===== config.mk =====
export PLATFORM = asap7
export DESIGN_NAME = packing_data_register_flat
export DESIGN_NICKNAME = d
export VERILOG_FILES = /design/src/rtl/packing_data_register_if.sv /design/src/rtl/packing_data_register.sv /design/src/flat_wrapper.sv
export SDC_FILE = /design/constraint.sdc
export NUM_CORES = 1
export LEC_CHECK = 0
export ABC_AREA = 1
export BUFFER_PORTS_ARGS = -buffer_cell BUFx2_ASAP7_75t_R
export CELL_PAD_IN_SITES_DETAIL_PLACEMENT = 1
export CELL_PAD_IN_SITES_GLOBAL_PLACEMENT = 2
export CORE_MARGIN = 1.5
export CORE_UTILIZATION = 40
export CORNER = TC
export CTS_BUF_LIST = BUFx8_ASAP7_75t_R
export DETAILED_ROUTE_END_ITERATION = 7
export HOLD_SLACK_MARGIN = 2.0
export PLACE_DENSITY = 0.95
export SLEW_MARGIN = 20
export SYNTH_ARGS = -nofsm -noshare
export SYNTH_HDL_FRONTEND = slang
export SYNTH_SLANG_ARGS = --single-unit

===== constraint.sdc =====
# times in ps, capacitances in fF
create_clock -name clock -period 300 [get_ports clock]
set_input_delay 60 -clock clock [delete_from_list [all_inputs] [get_ports clock]]
set_output_delay 60 -clock clock [all_outputs]
set_load 1 [all_outputs]

===== src/rtl/packing_data_register_if.sv =====
// Bus bundle for packing_data_register: operation/lane inputs from the producer,
// assembled word and status back to it.
interface packing_data_register_if #(
  parameter int WIDTH    = 32,
  parameter int IN_WIDTH = 8
);
  localparam int LANES = WIDTH / IN_WIDTH;
  localparam int CW    = $clog2(LANES + 1);

  logic                E;
  logic [2:0]          FunSel;
  logic [IN_WIDTH-1:0] In;
  logic                Ack;
  logic [WIDTH-1:0]    Out;
  logic [CW-1:0]       Count;
  logic                Full;
  logic                Overrun;

  modport master (
    output E, FunSel, In, Ack,
    input  Out, Count, Full, Overrun
  );

  modport slave (
    input  E, FunSel, In, Ack,
    output Out, Count, Full, Overrun
  );
endinterface


===== src/rtl/packing_data_register.sv =====
// Word-assembling data register: extend-loads, shift-inserts and rotates IN_WIDTH lanes
// into a WIDTH-bit word, counting inserted lanes and flagging full/overrun.
module packing_data_register #(
  parameter int WIDTH    = 32,
  parameter int IN_WIDTH = 8
) (
  input  logic                   clock,
  input  logic                   reset_n,
  packing_data_register_if.slave bus
);
  localparam int LANES = WIDTH / IN_WIDTH;
  localparam int CW    = $clog2(LANES + 1);
  localparam logic [CW-1:0] LANES_C = CW'(LANES);
  localparam logic [CW-1:0] ONE_C   = CW'(1);

  typedef enum logic [2:0] {
    OP_SEXT = 3'b000,
    OP_ZEXT = 3'b001,
    OP_SHL  = 3'b010,
    OP_SHR  = 3'b011,
    OP_CLR  = 3'b100,
    OP_HOLD = 3'b101,
    OP_ROL  = 3'b110,
    OP_ROR  = 3'b111
  } op_e;

  logic [WIDTH-1:0] out_q, out_d;
  logic [CW-1:0]    count_q, count_d;
  logic             overrun_q, overrun_d;
  logic             full;
  logic             ack_take;
  op_e              op;

  assign op       = op_e'(bus.FunSel);
  assign full     = (count_q == LANES_C);
  assign ack_take = bus.Ack && full;

  // A consumed word restarts the count unless the operation sets it itself;
  // a shift-insert together with Ack starts a fresh word instead of overrunning.
  always_comb begin
    out_d     = out_q;
    count_d   = ack_take ? '0 : count_q;
    overrun_d = overrun_q;
    if (bus.E) begin
      case (op)
        OP_SEXT: begin
          out_d   = {{(WIDTH-IN_WIDTH){bus.In[IN_WIDTH-1]}}, bus.In};
          count_d = ONE_C;
        end
        OP_ZEXT: begin
          out_d   = {{(WIDTH-IN_WIDTH){1'b0}}, bus.In};
          count_d = ONE_C;
        end
        OP_SHL, OP_SHR: begin
          if (op == OP_SHL) out_d = {out_q[WIDTH-IN_WIDTH-1:0], bus.In};
          else              out_d = {bus.In, out_q[WIDTH-1:IN_WIDTH]};
          if (ack_take) begin
            count_d = ONE_C;
          end else if (full) begin
            count_d   = LANES_C;
            overrun_d = 1'b1;
          end else begin
            count_d = count_q + ONE_C;
          end
        end
        OP_CLR: begin
          out_d     = '0;
          count_d   = '0;
          overrun_d = 1'b0;
        end
        OP_HOLD: begin
        end
        OP_ROL: out_d = {out_q[WIDTH-IN_WIDTH-1:0], out_q[WIDTH-1:WIDTH-IN_WIDTH]};
        OP_ROR: out_d = {out_q[IN_WIDTH-1:0], out_q[WIDTH-1:IN_WIDTH]};
      endcase
    end
  end

  always_ff @(posedge clock or negedge reset_n) begin
    if (!reset_n) begin
      out_q     <= '0;
      count_q   <= '0;
      overrun_q <= 1'b0;
    end else begin
      out_q     <= out_d;
      count_q   <= count_d;
      overrun_q <= overrun_d;
    end
  end

  assign bus.Out     = out_q;
  assign bus.Count   = count_q;
  assign bus.Full    = full;
  assign bus.Overrun = overrun_q;
endmodule

===== src/flat_wrapper.sv =====
// flat-port wrapper written by rule: the top's interface ports become plain ports
module packing_data_register_flat 
#(
  parameter int WIDTH    = 32,
  parameter int IN_WIDTH = 8
)
  (clock, reset_n, bus_E, bus_FunSel, bus_In, bus_Ack, bus_Out, bus_Count, bus_Full, bus_Overrun);
  packing_data_register_if #(.WIDTH(WIDTH), .IN_WIDTH(IN_WIDTH)) bus_i ();
  input  logic clock;
  input  logic reset_n;
  input wire logic [$bits(bus_i.E)-1:0] bus_E;
  input wire logic [$bits(bus_i.FunSel)-1:0] bus_FunSel;
  input wire logic [$bits(bus_i.In)-1:0] bus_In;
  input wire logic [$bits(bus_i.Ack)-1:0] bus_Ack;
  output wire logic [$bits(bus_i.Out)-1:0] bus_Out;
  output wire logic [$bits(bus_i.Count)-1:0] bus_Count;
  output wire logic [$bits(bus_i.Full)-1:0] bus_Full;
  output wire logic [$bits(bus_i.Overrun)-1:0] bus_Overrun;
  assign bus_i.E = bus_E;
  assign bus_i.FunSel = bus_FunSel;
  assign bus_i.In = bus_In;
  assign bus_i.Ack = bus_Ack;
  assign bus_Out = bus_i.Out;
  assign bus_Count = bus_i.Count;
  assign bus_Full = bus_i.Full;
  assign bus_Overrun = bus_i.Overrun;
  packing_data_register #(.WIDTH(WIDTH), .IN_WIDTH(IN_WIDTH)) u_core (.clock(clock), .reset_n(reset_n), .bus(bus_i));
endmodule

Yosys cells after proc, flatten, opt, wreduce, memory -nomap -nowiden
Cells that the tools add are included.
{"block": "classes", "eq_ne": 9, "n_mux": 10, "n_div": 0, "n_addsub": 1, "shift": 0, "multipliers": 0, "n_reduce_logical": 8, "bitwise": 0, "order_cmp": 0}
{"cell": "one-hot mux 32 bit (6 select lines)", "n": 1}
{"cell": "two-way mux 32 bit", "n": 1}
{"cell": "== test 3 bit (second input constant)", "n": 4}
{"cell": "two-way mux 3 bit", "n": 4}
{"cell": "one-hot mux 3 bit (3 select lines)", "n": 1}
{"cell": "== test 3 x 2 -> 1 bit (second input constant)", "n": 2}
{"cell": "nonzero test 6 bit", "n": 1}
{"cell": "AND reduction 4 bit", "n": 1}
{"cell": "OR reduction 2 bit", "n": 2}
{"cell": "adder 3 x 1 -> 3 bit (second input constant)", "n": 1}
{"cell": "== test 3 x 1 -> 1 bit (second input constant)", "n": 1}
{"cell": "zero test 3 bit", "n": 1}
{"cell": "two-way mux 1 bit", "n": 2}
{"cell": "!= test 2 x 1 -> 1 bit (second input constant)", "n": 1}
{"cell": "!= test 2 bit (second input constant)", "n": 1}
{"cell": "one-hot mux 1 bit (2 select lines)", "n": 1}
{"cell": "AND reduction 2 bit", "n": 1}
{"cell": "nonzero test 2 bit", "n": 1}
{"cell": "logical AND 1 bit", "n": 1}
{"block": "word_totals", "mem_count": 0, "out_inout_bits": 37, "word_cells": 31, "regBits": 36, "inputBits": 15, "ramBits": 0, "latchBits": 0, "rom_bits": 0}

Longest topological paths before layout
Gate-level depths: netlist of the first run.
{"block": "depth", "word_depth": 5, "mapped_depth": 8, "ltp_nobuf": 6}

Least setup slack after synthesis of the first run
OpenSTA, ideal clock, no wires.
{"block": "synth_path", "path_kind": "input to register", "from": "input bus_FunSel[0]", "to": "register u_core.out_q[10] (netlist: u_core.bus.Out[10])", "cell_stages": 7, "path_buffers": 2, "path_slack_ps": 80.0, "t_arrival_ps": 197.4, "setup_time_ps": 22.6, "t_required_ps": 277.4, "path_cell_list": "BUFx6f > INVx3 > NAND2x1 > AND3x4 > NOR2x2 > BUFx6f > AOI21x1"}
{"block": "synth_via", "elab_chain_len": 4, "word_cells_on_any_way": 12, "classes_between": "6 x eq/ne; 2 x mux; 4 x reduce/logical"}
{"element": "start, declared", "line_no": "flat_wrapper.sv:12", "text": "input wire logic [$bits(bus_i.FunSel)-1:0] bus_FunSel;"}
{"element": "== test 3 x 2 -> 1 bit (on tied branches)", "line_no": "packing_data_register.sv:45, packing_data_register.sv:55"}
{"element": "OR reduction 2 bit", "line_no": "packing_data_register.sv:45", "text": "case (op)"}
{"element": "nonzero test 6 bit (no source line)"}
{"element": "AND reduction 2 bit (no source line)"}
{"element": "end signal, assigned", "line_no": "packing_data_register.sv:85", "text": "out_q <= out_d;"}
{"element": "end, declared", "line_no": "packing_data_register.sv:27", "text": "logic [WIDTH-1:0] out_q, out_d;"}
Several ways; a longest one is shown, not always the timed one.
A chain may end at the register's enable or synchronous reset.

Final worst setup path of the first run
{"block": "layout_path", "from": "register u_core.count_q[0] (netlist: u_core.bus.Count[0])", "to": "output bus_Full"}
{"block": "layout_via", "elab_chain_len": 1}
{"element": "start, declared", "line_no": "packing_data_register.sv:28", "text": "logic [CW-1:0] count_q, count_d;"}
{"element": "start signal, assigned", "line_no": "packing_data_register.sv:86", "text": "count_q <= count_d;"}
{"element": "== test 3 bit", "line_no": "packing_data_register.sv:35", "text": "assign full = (count_q == LANES_C);"}
{"element": "end, declared", "line_no": "flat_wrapper.sv:17", "text": "output wire logic [$bits(bus_i.Full)-1:0] bus_Full;"}
No other way between the ends.

==> results of run 1 <==
[through the flow]
step	setup slack [ps]	instance area, um2	instances	hold slack (ps)
2_1_floorplan	79.99	37.08	299	38.84
3_3_place_gp	34.25	42.08	413	58.20
3_5_place_dp	30.27	42.08	413	59.04
4_1_cts	40.35	43.38	421	33.36
5_1_grt	33.33	43.38	421	32.45
6_report	42.59	43.38	421	34.52
[logic make-up (layout without fill, tap and decap cells)]
kind of cell	after synthesis	after routing	share of synthesized area (%)
compound gates	86	86	29.74
buf+inv	60	114	10.21
flops	36	36	38.39
other cells	1	36	0.1231
simple gates	81	81	21.53
[sequential cells by signal (all words and copies together), names as in the netlist]
register,cells
u_core.bus.Count,3
u_core.bus.Overrun,1
u_core.bus.Out,32
[area by class of cell]
type | instances | area [um2] | area share (%)
repair buffers | 59 | 4.476 | 10.32
tie cells | 36 | 1.575 | 3.630
clock inverters | 1 | 0.07290 | 0.1681
flip-flops and latches | 36 | 13.65 | 31.46
inverters | 47 | 2.172 | 5.008
well taps | 68 | 1.983 | 4.571
multi-input cells | 167 | 18.23 | 42.02
clock buffers | 7 | 1.225 | 2.824
[power by group]
group	internal [uW]	total [uW]	switching, uW
logic	65.9	159	92.9
clock network	80.2	132	51.9
registers	151	169	18.1
[tightest hold or removal path: stages]
cell and delay (ps):
BUFx2 17, AOI22x1 10, AOI21x1 9
[final timing paths]
check                                     from                   to  slack, ps  cells after the start
max in group asynchronous              reset_n   u_core.bus.Out[15]        227                      1
hold reg to reg             u_core.bus.Overrun   u_core.bus.Overrun         58                      1
min in group asynchronous              reset_n   u_core.bus.Out[18]         40                      1
hold / removal                       bus_In[2]    u_core.bus.Out[2]         35                      3
setup / recovery           u_core.bus.Count[0]             bus_Full         43                      3
setup reg to reg           u_core.bus.Count[0]  u_core.bus.Count[1]        105                      4
[layer usage]
metal	part of all wire (%)	global-route usage (%)	routed length (um)	up-vias
M7	0	0	0	-
M6	0	0	0	0
M5	3.6	1.887	30	0
M4	7.2	2.174	60	38
M3	52	14.73	430	127
M2	37	14.49	308	1476
M1	-	-	-	992
[cells in the final DEF, fill, tap and decap left out, drive strengths merged]
cell and instances:
TIEHI 36, INV 48, AO21 3, DFFASRHQN 36, NOR3 2, OAI21 12
AOI22 23, NAND2 18, OAI22 1, AND3 6, BUF 66, AND2 34
NAND3 1, NOR2 18, AOI211 1, AOI21 37, OA21 9, OR3 2
==> impl_metrics.csv, run 1 <==
group,metric,value,unit
synthesis,ys_ff_latch,36,
final_layout,nFillCells,621,
clock_tree,cts_tree,"built",
synthesis,async_reset_ff_share,100.0,%
timing,post-route-min-period,257.4,ps
timing,skew,2.128,ps
timing,fmax,3.885,GHz
synthesis,ys_top_cells_by_area,"DFFASRHQNx1, AOI21x1, AOI22x1, AND2x2, INVx1",
synthesis,synthCells,264,
timing,hold_viol,0,
drt,first_pass_iters,3,
timing,drv_slew,0,
power,irDropWorstVdd,0.003057,V
final_layout,drive_above_1_share,33.99,%
setup_path,cpPeakStageDelay,77,ps
placement,gp_congestion,0.5426,
setup_path,crit_buf_inv,2,
setup_path,path_cells,"INVx1 > NOR3x1 > BUFx2",
clock_tree,post_cts_resized,0,
drt,drc,0,
synthesis,ys_warn_count,1,
setup_path,setup.worst_path.class,"register to output pin",
drt,wl_per_cell,1.971,um
run,maxCapViolations,0,
global_routing,grt_pass1_wl,1339,um
power,power,460.3,uW
outcome,status,"finished, final reports clean",
synthesis,synth_cell_types,26,
clock_tree,root_buffer,"BUFx8",
synthesis,yosys_most_used_dff,"DFFASRHQNx1",
clock_tree,cts_buffers,5,
clock_tree,htree_levels,2,
setup_path,critPathRequiredTime,240,ps
timing,setup_viol,0,
clock_tree,postCtsSetupBuffers,0,
final_layout,final_nets,367,
setup_path,critPathMaxFanout,5,
timing,period_share,85.80,%
clock_tree,cts_hold_buf,0,
synthesis,synthesis.area,35.55,um2
drt,vias_per_cell,6.254,
clock_tree,clock_path_buffers,2,
floorplan,pin_count,52,
floorplan,start_util,41.21,%
synthesis,synth.top_cells.by_count,"INVx1, AOI21x1, DFFASRHQNx1",
floorplan,dieWidth,12.43,um
final_layout,diodes,0,
global_routing,grt_usage,6.878,%
drt,drt_iter0_markers,28,
setup_path,cp_top_family,"flip-flops",
drt,vias,2633,
drt,ant_nets,0,
global_routing,grt_pass1_vias,2651,
final_layout,final_util,50.29,%
clock_tree,clkLatencyLatePin,48,ps
timing,maxSlewHeadroom,48.47,%
floorplan,core,86.26,um2
synthesis,synth-seq-area-share,38.39,%
floorplan,die-area,154.4,um2
final_layout,area_growth,22.03,%
global_routing,grt-ovfl-total,0,
synthesis,synth_top_cell_area_share,38.39,%
floorplan,rows,34,
timing,tightest_slew,164.9,ps
floorplan,die_h,12.43,um
placement,numPortBuffers,51,
setup_path,crit_arrival,197,ps
synthesis,synth_most_common_cell,"INVx1",
power,total_leakage_power,0.02844,uW
worst_hold_path,hp-class,"input pin to register",
setup_path,endpoint_kind,"output pin",
global_routing,grt_max_degree,37,
placement,post-dp-hpwl,625.1,um
synthesis,yosysTopAreaCell,"DFFASRHQNx1",
setup_path,cp-start-kind,"register",
power,p_per_area,10610,nW/um2
synthesis,synth_area_per_cell,0.1346,um2
timing,tns,0,ps
setup_path,slowest_stage,"DFFASRHQNx1",
drt,drt_wl_total,830,um
clock_tree,clkTransAtPathRegs,16,ps
clock_tree,clock-sinks,36,
timing,rsz0062_at_grt,"false",
No activity file was read; power rests on OpenSTA's default activity.
==> run 2, diff against run 1 <==
--- a/config.mk
+++ b/config.mk
@@ -10,12 +10,12 @@
 export CELL_PAD_IN_SITES_DETAIL_PLACEMENT = 1
 export CELL_PAD_IN_SITES_GLOBAL_PLACEMENT = 2
 export CORE_MARGIN = 1.5
-export CORE_UTILIZATION = 40
+export CORE_UTILIZATION = 34
 export CORNER = TC
 export CTS_BUF_LIST = BUFx8_ASAP7_75t_R
 export DETAILED_ROUTE_END_ITERATION = 7
 export HOLD_SLACK_MARGIN = 2.0
-export PLACE_DENSITY = 0.95
+export PLACE_DENSITY = 0.88
 export SLEW_MARGIN = 20
 export SYNTH_ARGS = -nofsm -noshare
 export SYNTH_HDL_FRONTEND = slang
==> constraint.sdc (replaced) <==
# times in ps, capacitances in fF
create_clock -name clock -period 220 [get_ports clock]
set_input_delay 44 -clock clock [delete_from_list [all_inputs] [get_ports clock]]
set_output_delay 44 -clock clock [all_outputs]
set_load 1 [all_outputs]
==> impl_metrics.csv, run 2 (synthesis results as in run 1) <==
group,metric,value,unit
outcome,status,"finished, final reports clean",
timing,post-route-min-period,215.4,ps
drt,route.m4.wl,53,um
timing,setup_viol,0,
final_layout,final_area,45.90,um2
setup_path,crit_arrival,171,ps
final_layout,area_growth,29.12,%
power,p_per_area,13740,nW/um2
floorplan,rows,37,
global_routing,grt-ovfl-total,0,
power,total_leakage_power,0.03207,uW
clock_tree,clock-sinks,36,
global_routing,grt_pass1_wl,1413,um
clock_tree,root_buffer,"BUFx8",
global_routing,grt_max_degree,37,
drt,first_pass_iters,3,
clock_tree,clock_path_buffers,2,
clock_tree,htree_levels,2,
final_layout,nFillCells,711,
floorplan,start_util,34.86,%
global_routing,use_m4,1.605,%
drt,wl_m3,446,um
drt,wl_per_cell,1.967,um
placement,gp_congestion,0.5291,
setup_path,reg2reg_depth,5,
power,irDropWorstVdd,0.003279,V
floorplan,die-area,174.9,um2
global_routing,use_m2,13.83,%
timing,tns,0,ps
setup_path,setup.worst_path.class,"register to output pin",
setup_path,cp-start-kind,"register",
final_layout,largest_reg_flops,32,
drt,drt_iter0_markers,36,
floorplan,core,102.0,um2
final_layout,diodes,0,
final_layout,final_nets,388,
run,maxCapViolations,0,
final_layout,mostFrequentLayoutCell,"BUFx2",
timing,fmax,4.642,GHz
setup_path,critPathMaxFanout,3,
worst_hold_path,hp-class,"input pin to asynchronous set/reset pin",
placement,numPortBuffers,51,
timing,maxSlewHeadroom,78.68,%
timing,skew,2.474,ps
timing,period_share,97.91,%
floorplan,die_h,13.22,um
placement,placed_area,44.41,um2
floorplan,dieWidth,13.22,um
placement,post-dp-hpwl,678.6,um
clock_tree,clkTransAtPathRegs,16,ps
drt,vias_per_cell,6.129,
timing,hold_viol,0,
global_routing,grt_usage,6.161,%
timing,rsz0062_at_grt,"true",
placement,post-place-ws,-5.615,ps
drt,drt_wl_total,881,um
timing,tightest_slew,68.21,ps
timing,drv_slew,0,
timing,layout_setup_ws,4.593,ps
clock_tree,clkLatencyLatePin,48,ps
setup_path,endpoint_kind,"output pin",
clock_tree,cts_hold_buf,0,
power,power,630.7,uW
clock_tree,cts_tree,"built",
global_routing,grtUsagem3,13.08,%
drt,ant_nets,0,
drt,wirelength_m2,356,um
final_layout,drive_above_1_share,38.50,%
drt,vias,2746,
global_routing,grt_busiest_layer,"M2",
clock_tree,cts_buffers,5,
drt,drc,0,
global_routing,grt_pass1_vias,2715,
setup_path,critPathRequiredTime,176,ps
final_layout,layout_common_cells,"BUFx2, INVx1, AOI21x1",
floorplan,pin_count,52,
final_layout,final_util,45.02,%
[run 2: cell types whose count changed in the layout (fill, tap and decap cells not counted)]
cell and delta:
INVx2 +5, BUFx6f +10, BUFx3 +12, INVx3 -1, INVx1 -3, BUFx8 -1
BUFx2 -1
[run 2: metal layers]
| metal | up-vias | part of all wire, % |
|---|---|---|
| M2 | 1540 | 40 |
| M1 | 1034 | - |
| M4 | 35 | 6.0 |
| M7 | - | 0 |
| M6 | 0 | 0 |
| M3 | 137 | 51 |
| M5 | 0 | 2.8 |
[run 2: metrics by stage]
stage / hold WS, ps / std cells
after floorplan: 22.84 / 299
final: 12.75 / 448
after CTS: 13.06 / 448
after detailed placement: 61.02 / 437
after global routing: 11.86 / 448
after global placement: 58.33 / 437
[run 2: worst paths after layout]
path                                startpoint                  end  slack, ps
max in group asynchronous              reset_n    u_core.bus.Out[5]        185
max reg2reg                u_core.bus.Count[0]  u_core.bus.Count[1]         17
min                                    reset_n   u_core.bus.Out[22]         13
min in group clock                   bus_In[2]    u_core.bus.Out[2]         18
min reg2reg                 u_core.bus.Overrun   u_core.bus.Overrun         60
max                        u_core.bus.Count[1]             bus_Full          5
[run 2: layout make-up]
class	instances	area, um2	area share [%]
Inverter	47	2.216	4.828
Tap cell	74	2.158	4.701
Tie cell	36	1.575	3.431
Timing Repair Buffer	80	6.911	15.06
Clock inverter	2	0.1166	0.2541
Sequential cell	36	13.65	29.73
Multi-Input combinational cell	167	18.23	39.71
Clock buffer	6	1.050	2.287
[run 2: worst max-delay path, stage by stage (launching register included)]
cell and delay, ps:
DFFASRHQNx1 66, INVx2 18, NOR3x1 16, BUFx3 23
[run 2: repair_timing]
item / 4_1_cts / 5_1_grt
hold endpoints to repair: 0 / 0
resized for setup: 1 / 3
pin swaps: 1 / 1
setup endpoints to repair: 2 / 2
setup buffers: 3 / 0
[run 2: power breakdown]
| group | internal [uW] | switching, uW |
|---|---|---|
| Combinational | 102 | 131 |
| Sequential | 206 | 23.8 |
| Clock | 94.8 | 72.5 |
| Total | 403 | 228 |
==> run 3, diff against run 2 <==
--- a/config.mk
+++ b/config.mk
@@ -6,7 +6,7 @@
 export NUM_CORES = 1
 export LEC_CHECK = 0
 export ABC_AREA = 1
-export BUFFER_PORTS_ARGS = -buffer_cell BUFx2_ASAP7_75t_R
+export BUFFER_PORTS_ARGS = -buffer_cell BUFx4_ASAP7_75t_R
 export CELL_PAD_IN_SITES_DETAIL_PLACEMENT = 1
 export CELL_PAD_IN_SITES_GLOBAL_PLACEMENT = 2
 export CORE_MARGIN = 1.5
@@ -16,7 +16,6 @@
 export DETAILED_ROUTE_END_ITERATION = 7
 export HOLD_SLACK_MARGIN = 2.0
 export PLACE_DENSITY = 0.88
-export SLEW_MARGIN = 20
 export SYNTH_ARGS = -nofsm -noshare
 export SYNTH_HDL_FRONTEND = slang
 export SYNTH_SLANG_ARGS = --single-unit
==> impl_metrics.csv, run 3 (synthesis results as in run 1) <==
group,metric,value,unit
floorplan,core,102.0,um2
setup_path,crit_arrival,173,ps
global_routing,grt_max_degree,37,
final_layout,drive_above_1_share,40.26,%
timing,holdWs,10.42,ps
clock_tree,root_buffer,"BUFx8",
clock_tree,clock_path_buffers,2,
global_routing,grt-ovfl-total,0,
final_layout,final_nets,399,
global_routing,grt_usage,6.191,%
worst_hold_path,hp-class,"input pin to asynchronous set/reset pin",
clock_tree,clkLatencyLatePin,48,ps
clock_tree,clkTransAtPathRegs,16,ps
placement,gp_congestion,0.5147,
setup_path,critPathRequiredTime,176,ps
drt,wirelength_m2,353,um
setup_path,setup.worst_path.class,"register to output pin",
floorplan,start_util,34.86,%
floorplan,dieWidth,13.22,um
timing,tightest_slew,96.20,ps
drt,wl_per_cell,1.935,um
drt,drc,0,
final_layout,mostFrequentLayoutCell,"BUFx4",
timing,skew,2.395,ps
final_layout,layout_common_cells,"BUFx4, INVx1, AOI21x1",
clock_tree,clock-sinks,36,
floorplan,die-area,174.9,um2
setup_path,reg2reg_depth,5,
drt,wl_m3,454,um
power,irDropWorstVdd,0.003998,V
clock_tree,htree_levels,2,
setup_path,rrSetupSlack,22,ps
setup_path,slowest_stage,"DFFASRHQNx1",
setup_path,r2r-start,"u_core.bus.Count[0]",
setup_path,endpoint_kind,"output pin",
final_layout,diodes,0,
clock_tree,cts_buffers,5,
placement,placed_area,46.60,um2
drt,vias_per_cell,6.118,
run,maxCapViolations,0,
final_layout,final_area,48.57,um2
setup_path,cp-start-kind,"register",
clock_tree,cts_tree,"built",
drt,ant_nets,0,
final_layout,largest_reg_flops,32,
floorplan,rows,37,
timing,post-route-min-period,217.0,ps
placement,post-dp-hpwl,678.9,um
final_layout,area_growth,36.63,%
setup_path,cpPeakStageDelay,63,ps
timing,setup_viol,0,
timing,hold_viol,0,
timing,fmax,4.608,GHz
clock_tree,cts_hold_buf,0,
timing,drv_slew,0,
drt,vias,2808,
setup_path,path_cells,"INVx1 > NOR3x1 > BUFx4f",
placement,numPortBuffers,51,
timing,maxSlewHeadroom,69.94,%
global_routing,grt_pass1_vias,2789,
global_routing,grt_pass1_wl,1426,um
power,power,665.6,uW
drt,drt_iter0_markers,30,
final_layout,final_util,47.63,%
setup_path,critPathMaxFanout,2,
drt,drt_wl_total,888,um
floorplan,die_h,13.22,um
power,p_per_area,13710,nW/um2
power,total_leakage_power,0.03646,uW
setup_path,r2r_end,"u_core.bus.Count[1]",
drt,route.m4.wl,53,um
timing,rsz0062_at_grt,"true",
floorplan,pin_count,52,
outcome,status,"finished, final reports clean",
timing,period_share,98.64,%
drt,first_pass_iters,2,
[run 3: cell type report]
cell class              instances  area, um2
fillers                       687      53.39
multi-input cells             167      18.23
flip-flops and latches         36      13.65
repair buffers                 91      9.550
inverters                      47      2.231
well taps                      74      2.158
tie cells                      36      1.575
clock buffers                   6      1.050
clock inverters                 2     0.1312
[run 3: how the worst max path moves through the flow]
stage	start	endpoint	slack (ps)
floorplan	bus_FunSel[0]	u_core.bus.Out[10]	16
global placement	bus_FunSel[2]	u_core.bus.Out[11]	0.05
detailed placement	bus_FunSel[0]	u_core.bus.Out[24]	-4
CTS	u_core.bus.Out[7]	bus_Out[7]	1
global route	u_core.bus.Count[0]	bus_Full	-4
finish	u_core.bus.Count[0]	bus_Full	3
[run 3: metrics by stage]
step / worst slack, ps / TNS (ps) / std cells
final: 3.003 / 0 / 459
after global routing: -3.652 / -3.652 / 459
after CTS: 1.358 / 0 / 455
after detailed placement: -3.540 / -12.28 / 443
after global placement: 0.05186 / 0 / 443
after floorplan: 15.99 / 0 / 299
[run 3: timing repair]
| item | 4_1_cts | 5_1_grt |
|---|---|---|
| endpoints found under the setup margin | 3 | 7 |
| pin swaps | 1 | 0 |
| setup buffers | 4 | 4 |
| resized for setup | 3 | 3 |
| gates cloned | 0 | 0 |
[run 3: metal layers]
| metal | GRT usage (%) | part of all wire [%] | vias up |
|---|---|---|---|
| M7 | 0 | 0 | - |
| M6 | 0 | 0 | 0 |
| M5 | 1.466 | 3.0 | 0 |
| M4 | 1.828 | 6.0 | 35 |
| M3 | 13.08 | 51 | 120 |
| M2 | 13.64 | 40 | 1597 |
| M1 | - | - | 1056 |
[run 3: worst max-delay path: cells and delay by family, from the launching register on]
kind,cells,cell delay (ps)
DFF,1,63
buffers and inverters,2,43
and+or+nand+nor,1,18
[run 3: power breakdown]
part / switching, uW / internal (uW)
registers: 22.6 / 206
clock network: 73.7 / 95.6
logic: 135 / 132
